File: config.mk
export PLATFORM = asap7
export DESIGN_NAME = regfile_wb_sched
export DESIGN_NICKNAME = d
export VERILOG_FILES = /design/src/rtl/regfile_wb_sched.sv
export SDC_FILE = /design/constraint.sdc
export NUM_CORES = 1
export LEC_CHECK = 0
export BUFFER_PORTS_ARGS = -buffer_cell BUFx2_ASAP7_75t_R
export CAP_MARGIN = 20
export CORE_ASPECT_RATIO = 1.75
export CORE_MARGIN = 2
export CORE_UTILIZATION = 53
export CORNER = BC
export CTS_CLUSTER_DIAMETER = 15
export DETAILED_ROUTE_END_ITERATION = 7
export GPL_ROUTABILITY_DRIVEN = 0
export GPL_TIMING_DRIVEN = 0
export PLACE_DENSITY_LB_ADDON = 0.3
export SYNTH_ARGS = -nofsm -noshare
export SYNTH_HDL_FRONTEND = slang
export SYNTH_SLANG_ARGS = --single-unit
File: constraint.sdc
# times in ps, capacitances in fF
create_clock -name CLK -period 420 [get_ports CLK]
set_input_delay 63 -clock CLK [delete_from_list [all_inputs] [get_ports CLK]]
set_output_delay 63 -clock CLK [all_outputs]
set_load 1 [all_outputs]
File: src/rtl/regfile_wb_sched.sv
// ---------------------------------------------------------------------------
// regfile_wb_sched
//
// Write-back scheduler and busy scoreboard for the 8 x 16-bit register file.
// The register file has one write port. NUM_REQ write-back sources share it
// through valid/ready handshakes. The port drives the register file from
// registered outputs, so a granted write commits one cycle after its grant.
// An 8-bit busy scoreboard tracks outstanding destination writes. The issue
// stage uses it to detect RAW hazards and to stall on WAW.
//
// Parameters:
//   NUM_REQ  number of write-back requesters (2..4)
//   DATA_W   write data width; must match the register file
//   ADDR_W   register address width (8 registers)
//
// Ports:
//   CLK             rising-edge clock
//   Reset           synchronous active-low reset
//   Req_valid       per-requester write pending
//   Req_addr        per-requester destination, slice i at [ADDR_W*i +: ADDR_W]
//   Req_data        per-requester data, slice i at [DATA_W*i +: DATA_W]
//   Req_ready       one-hot combinational grant
//   Mark_valid      issue stage reserves Mark_addr
//   Mark_addr       register being reserved
//   Mark_ready      reservation accepted (register not busy)
//   Src1/2_addr     source operands of the instruction in issue
//   Src1/2_used     operand is actually read
//   Hazard          a used source operand is busy
//   Busy            scoreboard; bit r set while a write to r is outstanding
//   Reg_Write       register file write enable (registered)
//   Reg_address3    register file write address (registered)
//   Reg_input_data  register file write data (registered)
//
// Build option:
//   WB_SCHED_FIXED_PRIO_EN  when defined, the lowest index always wins and
//                           the round-robin pointer is removed. The default
//                           build arbitrates round-robin.
// ---------------------------------------------------------------------------
module regfile_wb_sched #(
   parameter int NUM_REQ = 2,
   parameter int DATA_W  = 16,
   parameter int ADDR_W  = 3
) (
   input  logic                      CLK,
   input  logic                      Reset,
   input  logic [NUM_REQ-1:0]        Req_valid,
   input  logic [ADDR_W*NUM_REQ-1:0] Req_addr,
   input  logic [DATA_W*NUM_REQ-1:0] Req_data,
   output logic [NUM_REQ-1:0]        Req_ready,
   input  logic                      Mark_valid,
   input  logic [ADDR_W-1:0]         Mark_addr,
   output logic                      Mark_ready,
   input  logic [ADDR_W-1:0]         Src1_addr,
   input  logic [ADDR_W-1:0]         Src2_addr,
   input  logic                      Src1_used,
   input  logic                      Src2_used,
   output logic                      Hazard,
   output logic [(1<<ADDR_W)-1:0]    Busy,
   output logic                      Reg_Write,
   output logic [ADDR_W-1:0]         Reg_address3,
   output logic [DATA_W-1:0]         Reg_input_data
);

   localparam int NUM_REGS = 1 << ADDR_W;
   localparam int PTR_W    = (NUM_REQ > 1) ? $clog2(NUM_REQ) : 1;

   logic [NUM_REQ-1:0]  grant;
   logic                xfer;
   logic [ADDR_W-1:0]   grant_addr;
   logic [DATA_W-1:0]   grant_data;
   logic [NUM_REGS-1:0] busy_set;
   logic [NUM_REGS-1:0] busy_clr;
`ifndef WB_SCHED_FIXED_PRIO_EN
   logic [PTR_W-1:0]    grant_idx;
   logic [PTR_W-1:0]    rr_ptr;
`endif

   // Arbiter: walk the requesters starting at the pointer. Under the fixed
   // priority build, the walk starts at index 0. The first valid index wins.
   always_comb begin
      logic [PTR_W-1:0] idx;
      logic             found;
      // NOTE: every combinational output gets a default before any branch,
      // so no path leaves a value unassigned and no latch is inferred.
      grant = '0;
      found = 1'b0;
      idx   = '0;
`ifndef WB_SCHED_FIXED_PRIO_EN
      grant_idx = '0;
`endif
      for (int k = 0; k < NUM_REQ; k++) begin
`ifdef WB_SCHED_FIXED_PRIO_EN
         idx = PTR_W'(k);
`else
         idx = PTR_W'((int'(rr_ptr) + k) % NUM_REQ);
`endif
         if (!found && Req_valid[idx]) begin
            found      = 1'b1;
            grant[idx] = 1'b1;
`ifndef WB_SCHED_FIXED_PRIO_EN
            grant_idx  = idx;
`endif
         end
      end
      // No handshake can complete while reset is held.
      if (!Reset) begin
         grant = '0;
      end
   end

   // The grant is one-hot, so a plain select of the winning slice suffices.
   always_comb begin
      grant_addr = '0;
      grant_data = '0;
      for (int i = 0; i < NUM_REQ; i++) begin
         if (grant[i]) begin
            grant_addr = Req_addr[ADDR_W*i +: ADDR_W];
            grant_data = Req_data[DATA_W*i +: DATA_W];
         end
      end
   end

   assign xfer      = |grant;
   assign Req_ready = grant;

   // No bypass: a register stays busy until the edge where its data is
   // written. A read in the next cycle therefore sees the committed value.
   assign Mark_ready = Reset & ~Busy[Mark_addr];
   assign Hazard     = (Src1_used & Busy[Src1_addr]) | (Src2_used & Busy[Src2_addr]);

   // A set and a clear never hit the same bit at one edge, because
   // Mark_ready is low while the bit is busy.
   always_comb begin
      busy_set = '0;
      busy_clr = '0;
      if (Mark_valid && Mark_ready) begin
         busy_set[Mark_addr] = 1'b1;
      end
      if (Reg_Write) begin
         busy_clr[Reg_address3] = 1'b1;
      end
   end

   // NOTE: state registers use non-blocking assignments, so every flop
   // samples pre-edge values regardless of statement order.
   always_ff @(posedge CLK) begin
      if (!Reset) begin
         Busy           <= '0;
         Reg_Write      <= 1'b0;
         Reg_address3   <= '0;
         Reg_input_data <= '0;
      end else begin
         Busy      <= (Busy & ~busy_clr) | busy_set;
         Reg_Write <= xfer;
         // Address and data hold between writes. Only the enable pulses.
         if (xfer) begin
            Reg_address3   <= grant_addr;
            Reg_input_data <= grant_data;
         end
      end
   end

`ifndef WB_SCHED_FIXED_PRIO_EN
   // The pointer moves one past the winner, so the winner drops to lowest
   // priority on the next arbitration.
   always_ff @(posedge CLK) begin
      if (!Reset) begin
         rr_ptr <= '0;
      end else if (xfer) begin
         rr_ptr <= PTR_W'((int'(grant_idx) + 1) % NUM_REQ);
      end
   end
`endif

endmodule
==> qor.tcl, run 1 <==
set qor(multi_input_area_um2) 14.01
set qor(areaGrowthSynthToFinish_pct) 33.12
set qor(drv_slew) 0
set qor(chipWidth_um) 9.246
set qor(startpoint_type) {input pin}
set qor(vdd_drop_max_uv) 2664
set qor(rsz0062_at_grt) {no}
set qor(timing.critical_path.to_type) {output port}
set qor(core-area_um2) 46.19
set qor(critPathKind) {in2out}
set qor(overflow) 0
set qor(floorplan_die_area_um2) 121.9
set qor(clk-insertion-delay-late_ps) 36
set qor(p_leak_nw) 19.96
set qor(yosys_warnings) 1
set qor(clkTransAtPathRegs_ps) 20
set qor(grt_max_degree) 11
set qor(worst_ep_required_time_ps) 357
set qor(drt_first_pass_iters) 4
set qor(wl_um) 634
set qor(worst-slew-pin-transition_ps) 49.63
set qor(ant_nets) 0
set qor(start_util_pct) 55.27
set qor(synth_fp_nets) 272
set qor(post_route_cells_drive_above_1_share_pct) 49.19
set qor(postCtsResizedCells) 0
set qor(timing.critical_path.fanout_max) 10
set qor(number_of_vias_per_cell_after_detailed_routing) 5.764
set qor(place.detailed.instances) 366
set qor(placement.io_buffers) 82
set qor(detailed_place_hpwl_um) 553.4
set qor(outcome) {completed}
set qor(worst_hold_path_type) {in2reg}
set qor(power-per-cell-area_nw_per_um2) 7048
set qor(critPathArrivalTime_ps) 187
set qor(num_antenna_cells) 0
set qor(fin_crit_sh_pct) 59.63
set qor(register_area_um2) 8.456
set qor(min_period_ps) 250.4
set qor(drtIter0Drc) 26
set qor(mean_post_synth_cell_area_um2) 0.1171
set qor(clock_buffer_depth) 2
set qor(max_clock_freq_ghz) 3.993
set qor(synth.yosys.seq_area_share_pct) 33.12
set qor(vias) 2150
set qor(io_pins) 86
set qor(finClkSkew_ps) 2.360
set qor(avgRoutedWirePerCell_um) 1.700
set qor(tritoncts) {built}
set qor(clock_buffers_created_by_tritoncts) 5
set qor(die_y_um) 13.18
set qor(finalSetupTns_ps) 0
set qor(netlist_instances) 218
set qor(rows) 33
set qor(netlist-cell-type-count) 26
set qor(holdWs_ps) 48.20
set qor(fin_area_um2) 33.99
set qor(relSlewSlack_pct) 84.49
set qor(cts_sinks) 29
set qor(global_route_wire_length_before_repair_um) 990
set qor(cts_hold_repair.buffers) 0
set qor(grt_util_all_layers_pct) 6.176
set qor(placedInstanceArea_um2) 33.43
set qor(post-route-drc-count) 0
set qor(setup-violations-final) 0
set qor(fillCellCount) 270
set qor(cts_setup_buffers) 0
set qor(synth_area_um2) 25.53
set qor(synth_register_bits) 29
set qor(num-nets-final) 361
set qor(clock_tree.root_cell) {BUFx2_ASAP7_75t_R}
set qor(finish.cell_count_without_fillers) 373
set qor(finalHoldViolCount) 0
set qor(max_cap_violations) 0
set qor(via_count_of_the_first_global_routing_pass) 2159
set qor(cts_htree_levels) 2
-- registers in the layout, indices dropped and copies added, names as in the netlist --
register,cells
Busy,8
Reg_address3,3
rr_ptr,1
Reg_input_data,16
Reg_Write,1
-- metal layers --
metal	vias to the layer above	global-route usage (%)	wire, um
M7	-	0	0
M6	0	0	0
M5	0	4.159	60
M4	51	3.373	66
M3	115	13.29	319
M2	1070	9.248	187
M1	914	-	-
-- layout make-up --
| type | instances | share of cell area, % |
|---|---|---|
| tap | 66 | 5.663 |
| inverter | 36 | 4.805 |
| buffer | 16 | 4.204 |
| clock buffer | 7 | 1.630 |
| multi-input combinational | 137 | 41.23 |
| sequential | 29 | 24.88 |
| timing repair buffer | 82 | 17.59 |
-- where the power goes --
part           switching (mW)  internal (mW)
logic                  0.0287         0.0354
registers             0.00459          0.111
clock network          0.0346         0.0247
-- stage by stage --
| step | power [mW] | setup slack, ps | utilization [%] |
|---|---|---|---|
| 4_1_cts | 0.2406 | 169.7 | 73.58 |
| 6_report | 0.2395 | 169.6 | 73.58 |
| 5_1_grt | 0.2469 | 165.0 | 73.58 |
| 3_5_place_dp | 0.1846 | 170.7 | 72.38 |
| 3_3_place_gp | 0.1839 | 170.8 | 72.38 |
| 2_1_floorplan | 0.1610 | 202.7 | - |
-- worst paths after layout --
check / slack [ps] / depth (start not counted) / from / end
worst max-delay path: 170 / 6 / Mark_addr[0] / Mark_ready
worst min-delay path: 48 / 3 / Req_valid[1] / rr_ptr
worst max register to register: 274 / 5 / rr_ptr / Reg_input_data[6]
worst min register to register: 53 / 2 / Reg_input_data[1] / Reg_input_data[1]
-- critical path: stages --
cell	delay, ps
BUFx2_ASAP7_75t_R	16
BUFx3_ASAP7_75t_R	21
OA211x2_ASAP7_75t_R	26
AOI211x1_ASAP7_75t_R	25
AND2x2_ASAP7_75t_R	22
BUFx2_ASAP7_75t_R	13
-- cells in the mapped netlist, drive strengths merged --
library cell  instances  area share (%)
OR4                   6             2.4
AO33                  1            0.57
AO22                 20              10
AOI211                1            0.69
AND5                  1            0.46
OR3                   5             1.7
AOI21                 1            0.46
BUF                  16             5.6
INV                  36             6.4
NAND2                13             4.5
AND3                 14             4.8
AND4                  2            0.80
NOR2                 25             8.8
AO21                  9             3.1
AND2                  4             1.4
OA211                 6             2.7
OA21                 26              10
AO31                  1            0.91
OA22                  1            0.57
OR2                   1            0.34
DFFHQN               29              33
-- layout by cell type, fill, tap and decap left out, drive strengths merged, types with 2 or more instances in the layout --
cell,n
BUF,105
INV,36
OA21,26
NOR2,25
DFFHQN,29
AO22,20
AO21,9
AND2,4
AND4,2
OA211,6
OR3,5
AND3,14
NAND2,13
OR4,6
-- cells by family (layout without fill, tap and decap cells) --
| kind of cell | Yosys count | count (layout) | share of synthesized area (%) |
|---|---|---|---|
| compound gates | 66 | 66 | 29.75 |
| buf+inv | 52 | 141 | 11.99 |
| flops | 29 | 29 | 33.12 |
| simple gates | 71 | 71 | 25.13 |
Power figures use the tool's default switching activity.
==> run 2, diff against run 1 <==
- CORE_UTILIZATION: 53 -> 44
- clock period: 420 -> 204 ps (I/O delays scaled with it)
==> run 2 against run 1 <==
Compared with the run above: the flow now finishes with violations (negative setup slack); clock power grew to 3.1 times the previous value; flip-flop and latch count is the same; critical path depth fell by 1; register-to-register slack worse by 220 ps; non-clock buffer count up 3; clock skew rose by 0.13 ps; via count grew 2.4%; worst hold slack worse by 33 ps; wire length increased by 5.5%; final area is 2.4% higher; largest cell class unchanged; sequential share of layout area is 0.59 points lower; combinational power grew 110%.
==> qor.tcl, run 2 (synthesis results as in run 1) <==
set qor(outcome) {finished, violations left}
set qor(violated_checks) {negative setup slack}
set qor(finish.cell_count_without_fillers) 383
set qor(avgRoutedWirePerCell_um) 1.747
set qor(finClkSkew_ps) 2.485
set qor(clk-insertion-delay-late_ps) 37
set qor(rsz0062_at_grt) {yes}
set qor(drt_first_pass_iters) 2
set qor(overflow) 0
set qor(num_antenna_cells) 0
set qor(max_cap_violations) 0
set qor(worst-slew-pin-transition_ps) 42.86
set qor(timing.critical_path.to_type) {output port}
set qor(final_core_utilization_pct) 63.17
set qor(clock_buffer_depth) 2
set qor(place.detailed.instances) 372
set qor(drtIter0Drc) 32
set qor(largest_register_by_flop_count) {Reg_input_data}
set qor(global_route_wire_length_before_repair_um) 1049
set qor(placement.io_buffers) 82
set qor(areaGrowthSynthToFinish_pct) 36.38
set qor(layout.cells.most_common) {BUFx2_ASAP7_75t_R}
set qor(finalHoldViolCount) 0
set qor(min_period_ps) 210.1
set qor(core-area_um2) 55.11
set qor(vdd_drop_max_uv) 9323
set qor(number_of_vias_per_cell_after_detailed_routing) 5.749
set qor(gr-usage-m4_pct) 2.901
set qor(post_route_cells_drive_above_1_share_pct) 50.48
set qor(worst_ep_required_time_ps) 173
set qor(relSlewSlack_pct) 86.61
set qor(grt-busiest-layer) {M3}
set qor(fin_crit_sh_pct) 103.0
set qor(fillCellCount) 339
set qor(timing.critical_path.fanout_max) 3
set qor(critPathArrivalTime_ps) 179
set qor(clock_tree.root_cell) {BUFx2_ASAP7_75t_R}
set qor(cts_sinks) 29
set qor(mostFrequentLayoutCells) {BUFx2_ASAP7_75t_R, INVx1_ASAP7_75t_R, DFFHQNx1_ASAP7_75t_R}
set qor(critPathKind) {reg2out}
set qor(fin_area_um2) 34.82
set qor(via_count_of_the_first_global_routing_pass) 2217
set qor(ant_nets) 0
set qor(m2_usage_pct) 8.853
set qor(clkTransAtPathRegs_ps) 22
set qor(largest_reg_flops) 16
set qor(start_util_pct) 46.32
set qor(num-nets-final) 364
set qor(crit_chain) {NAND2x1, OA211x2, OR3x1, AO33x2, BUFx3}
set qor(cts_hold_repair.buffers) 0
set qor(cts_htree_levels) 2
set qor(setup-violations-final) 1
set qor(floorplan_die_area_um2) 137.4
set qor(detailed_place_hpwl_um) 567.2
set qor(chipWidth_um) 9.758
set qor(groute.layer.m3.usage_pct) 12.92
set qor(tritoncts) {built}
set qor(wl_um) 669
set qor(io_pins) 86
set qor(worst_hold_path_type) {in2reg}
set qor(die_y_um) 14.08
set qor(holdWs_ps) 15.11
set qor(startpoint_type) {flop}
set qor(power-per-cell-area_nw_per_um2) 15960
set qor(vias) 2202
set qor(drv_slew) 0
set qor(max_clock_freq_ghz) 4.760
set qor(postLayoutSetupSlackWorst_ps) -6.087
set qor(rows) 36
set qor(grt_max_degree) 11
set qor(largest_registers) {Reg_input_data (16), Busy (8), Reg_address3 (3)}
set qor(placedInstanceArea_um2) 33.61
set qor(clock_buffers_created_by_tritoncts) 5
set qor(finalSetupTns_ps) -6.087
set qor(timing.critical_path.slowest_cell_delay_ps) 47
set qor(p_leak_nw) 20.72
set qor(grt_util_all_layers_pct) 5.958
set qor(post-route-drc-count) 0
set qor(cp_slowest_cell) {DFFHQNx1_ASAP7_75t_R}
==> run 2: cell count changes in the layout (fill, tap and decap cells not counted), sizes merged <==
cell / previous run / this run
BUF: 105 / 109
==> run 2: timing repair <==
action / 4_1_cts / 5_1_grt
endpoints found under the setup margin: 2 / 2
pin swaps: 5 / 7
resized for setup: 2 / 1
setup buffers: 3 / 0
==> run 2: final cells by class <==
type	instances	area, um2	area share [%]
Multi-Input combinational cell	137	14.01	40.24
Sequential cell	29	8.456	24.29
Timing Repair Buffer	85	6.255	17.96
Tap cell	72	2.100	6.030
Inverter	36	1.662	4.774
Buffer	16	1.429	4.104
Clock buffer	8	0.9040	2.596
==> run 2: path summary, 6_finish.rpt <==
path / startpoint / end / slack [ps] / depth (start not counted)
max: Busy[5] / Hazard / -6 / 5
min: Reset / rr_ptr / 15 / 3
max reg2reg: rr_ptr / Reg_input_data[15] / 59 / 5
min reg2reg: Reg_input_data[11] / Reg_input_data[11] / 52 / 2
==> run 2: critical path, delay by kind of cell, from the launching register on <==
family	cells	cell delay, ps
buf+inv	1	14
simple gates	2	28
compound gates	2	54
flops	1	47
==> run 2: where the power goes <==
part / switching (mW) / leakage [nW] / internal [mW] / total (mW)
Sequential: 0.00930 / 4.72 / 0.229 / 0.239
Clock: 0.0775 / 0.718 / 0.105 / 0.182
Combinational: 0.0600 / 15.3 / 0.0747 / 0.135
Total: 0.147 / 20.7 / 0.409 / 0.556
==> run 2: stage by stage <==
step | setup slack, ps | power [mW]
after floorplan | 47.67 | 0.3314
after global placement | 20.33 | 0.3789
after detailed placement | 19.19 | 0.3803
after CTS | -8.532 | 0.5594
after global routing | -12.28 | 0.5736
final | -6.087 | 0.5557
==> run 2: per-layer routing <==
layer	vias to the layer above	wire length [um]	part of all wire, %
M1	921	-	-
M2	1100	201	30
M3	127	334	50
M4	54	59	8.8
M5	0	73	11
M6	0	0	0
M7	-	0	0
==> run 3, diff against run 2 <==
- RECOVER_POWER: default -> 25
- clock period: 204 -> 170 ps (I/O delays scaled with it)
==> run 3 against run 2 <==
Compared with the run above: the run still ends with negative setup slack unresolved; clock-buffer cell count did not move; wire length increased by 0.90%; sequential share of layout area down 0.18 points; final area increased by 0.75%; clock power up 20%; worst hold slack worse by 5.4 ps; setup slack lost 29 ps; combinational power grew 21%; die area unchanged.
==> qor.tcl, run 3 (synthesis results as in run 1) <==
set qor(outcome) {finished, violations left}
set qor(violated_checks) {negative setup slack}
set qor(drv_slew) 0
set qor(reg2reg_setup_slack_ps) 9
set qor(hold_end) {rr_ptr}
set qor(core-area_um2) 55.11
set qor(power.share.sequential_pct) 42.8
set qor(global_route_wire_length_before_repair_um) 1062
set qor(fin_crit_sh_pct) 120.4
set qor(total_power_uw) 668.6
set qor(clock_power_share_pct) 32.7
set qor(min_period_ps) 204.7
set qor(timing.critical_path.fanout_max) 3
set qor(placement.io_buffers) 82
set qor(place.detailed.instances) 372
set qor(rsz0062_at_grt) {yes}
set qor(final_core_utilization_pct) 63.65
set qor(ant_nets) 0
set qor(rows) 36
set qor(post-route-drc-count) 0
set qor(vdd_drop_max_uv) 11200
set qor(drtIter0Drc) 31
set qor(cts_hold_repair.buffers) 0
set qor(power-per-cell-area_nw_per_um2) 19060
set qor(num_antenna_cells) 0
set qor(relSlewSlack_pct) 86.64
set qor(worst_ep_required_time_ps) 145
set qor(cts_sinks) 29
set qor(max_cap_violations) 0
set qor(critPathArrivalTime_ps) 179
set qor(hold_path_depth) 3
set qor(clk-insertion-delay-late_ps) 36
set qor(drt_first_pass_iters) 2
set qor(largest_registers) {Reg_input_data (16), Busy (8), Reg_address3 (3)}
set qor(largest_reg_flops) 16
set qor(wl_um) 675
set qor(holdWs_ps) 9.731
set qor(timing.reg2reg.worst_path_depth) 7
set qor(grt_max_degree) 12
set qor(areaGrowthSynthToFinish_pct) 37.41
set qor(chipWidth_um) 9.758
set qor(finalHoldViolCount) 0
set qor(vias) 2188
set qor(clock_buffer_depth) 2
set qor(total_switching_power_uw) 176.2
set qor(setup-violations-final) 2
set qor(overflow) 0
set qor(avgRoutedWirePerCell_um) 1.749
set qor(finClkSkew_ps) 2.507
set qor(reg2reg_from) {Busy[1]}
set qor(critPathKind) {reg2out}
set qor(postLayoutSetupSlackWorst_ps) -34.66
set qor(clock_buffers_created_by_tritoncts) 5
set qor(largest_register_by_flop_count) {Reg_input_data}
set qor(placedInstanceArea_um2) 33.61
set qor(mostFrequentLayoutCells) {BUFx2_ASAP7_75t_R, INVx1_ASAP7_75t_R, DFFHQNx1_ASAP7_75t_R}
set qor(timing.critical_path.to_type) {output port}
set qor(post_route_cells_drive_above_1_share_pct) 50.32
set qor(worst_hold_path_type) {in2reg}
set qor(routed.top_layer) {M5}
set qor(p_leak_nw) 21.08
set qor(worstHoldStart) {Req_valid[1]}
set qor(startpoint_type) {flop}
set qor(regToRegEndpoint) {Busy[0]}
set qor(floorplan_die_area_um2) 137.4
set qor(register_area_um2) 8.456
set qor(routed_length_on_m2_um) 203
set qor(finish.cell_count_without_fillers) 386
set qor(m4RoutedLength_um) 59
set qor(worst-slew-pin-transition_ps) 42.74
set qor(comb_power_share_pct) 24.5
set qor(post-place-ws_ps) -4.608
set qor(via_count_of_the_first_global_routing_pass) 2227
set qor(die_y_um) 14.08
set qor(tritoncts) {built}
set qor(max_clock_freq_ghz) 4.886
set qor(grt_util_all_layers_pct) 6.018
set qor(number_of_vias_per_cell_after_detailed_routing) 5.668
set qor(io_pins) 86
set qor(cts_htree_levels) 2
set qor(clock_tree.root_cell) {BUFx2_ASAP7_75t_R}
set qor(fin_area_um2) 35.08
set qor(start_util_pct) 46.32
set qor(m3_wire_length_um) 340
set qor(fillCellCount) 337
set qor(internal-power_uw) 492.4
set qor(finalSetupTns_ps) -64.19
set qor(num-nets-final) 367
set qor(clkTransAtPathRegs_ps) 22
set qor(multi_input_area_um2) 14.01
set qor(power.switching_fraction_pct) 26.35
set qor(layout.cells.most_common) {BUFx2_ASAP7_75t_R}
set qor(detailed_place_hpwl_um) 567.2
-- run 3: cell types whose count changed in the layout (fill, tap and decap cells not counted), sizes merged --
| cell | change |
|---|---|
| BUF | +3 |
-- run 3: cell type report --
type	count	share of cell area (%)
plain buffers	14	3.574
clock buffers	8	2.577
inverters	36	4.655
multi-input cells	137	39.94
flip-flops and latches	29	24.11
well taps	72	5.985
repair buffers	90	19.16
-- run 3: what timing repair did --
action	in CTS	in global routing
resized for setup	5	2
setup endpoints to repair	4	3
hold endpoints to repair	0	0
pin swaps	10	9
setup buffers	7	1
-- run 3: layer usage --
metal  up-vias  track usage [%]
M7           -                0
M6           0                0
M5           0            4.468
M4          54            2.901
M3         126            12.98
M2        1081            9.082
M1         927                -
-- run 3: critical path, cell delays in order, from the launching register on --
cell and delay [ps]:
DFFHQNx1_ASAP7_75t_R 46, BUFx3_ASAP7_75t_R 16, NAND2x1_ASAP7_75t_R 6, OA21x2_ASAP7_75t_R 12, OR3x1_ASAP7_75t_R 19, AO33x2_ASAP7_75t_R 28
BUFx3_ASAP7_75t_R 14
-- run 3: worst max path at each step --
| stage | depth (start not counted) | slack [ps] | start | end |
|---|---|---|---|---|
| after floorplan | 4 | 19 | Busy[1] | Hazard |
| after global placement | 6 | -3 | Mark_addr[0] | Mark_ready |
| after detailed placement | 6 | -5 | Mark_addr[0] | Mark_ready |
| after CTS | 5 | -37 | Busy[3] | Hazard |
| after global routing | 5 | -41 | Busy[3] | Hazard |
| final | 6 | -35 | Busy[5] | Hazard |
-- run 3: power by group through the flow --
stage                     Sequential (mW)  Combinational (mW)  Clock (mW)
after floorplan                     0.295               0.102           0
after global placement              0.296               0.159           0
after detailed placement            0.296               0.160           0
after CTS                           0.286               0.165       0.222
after global routing                0.287               0.172       0.231
final                               0.286               0.164       0.219
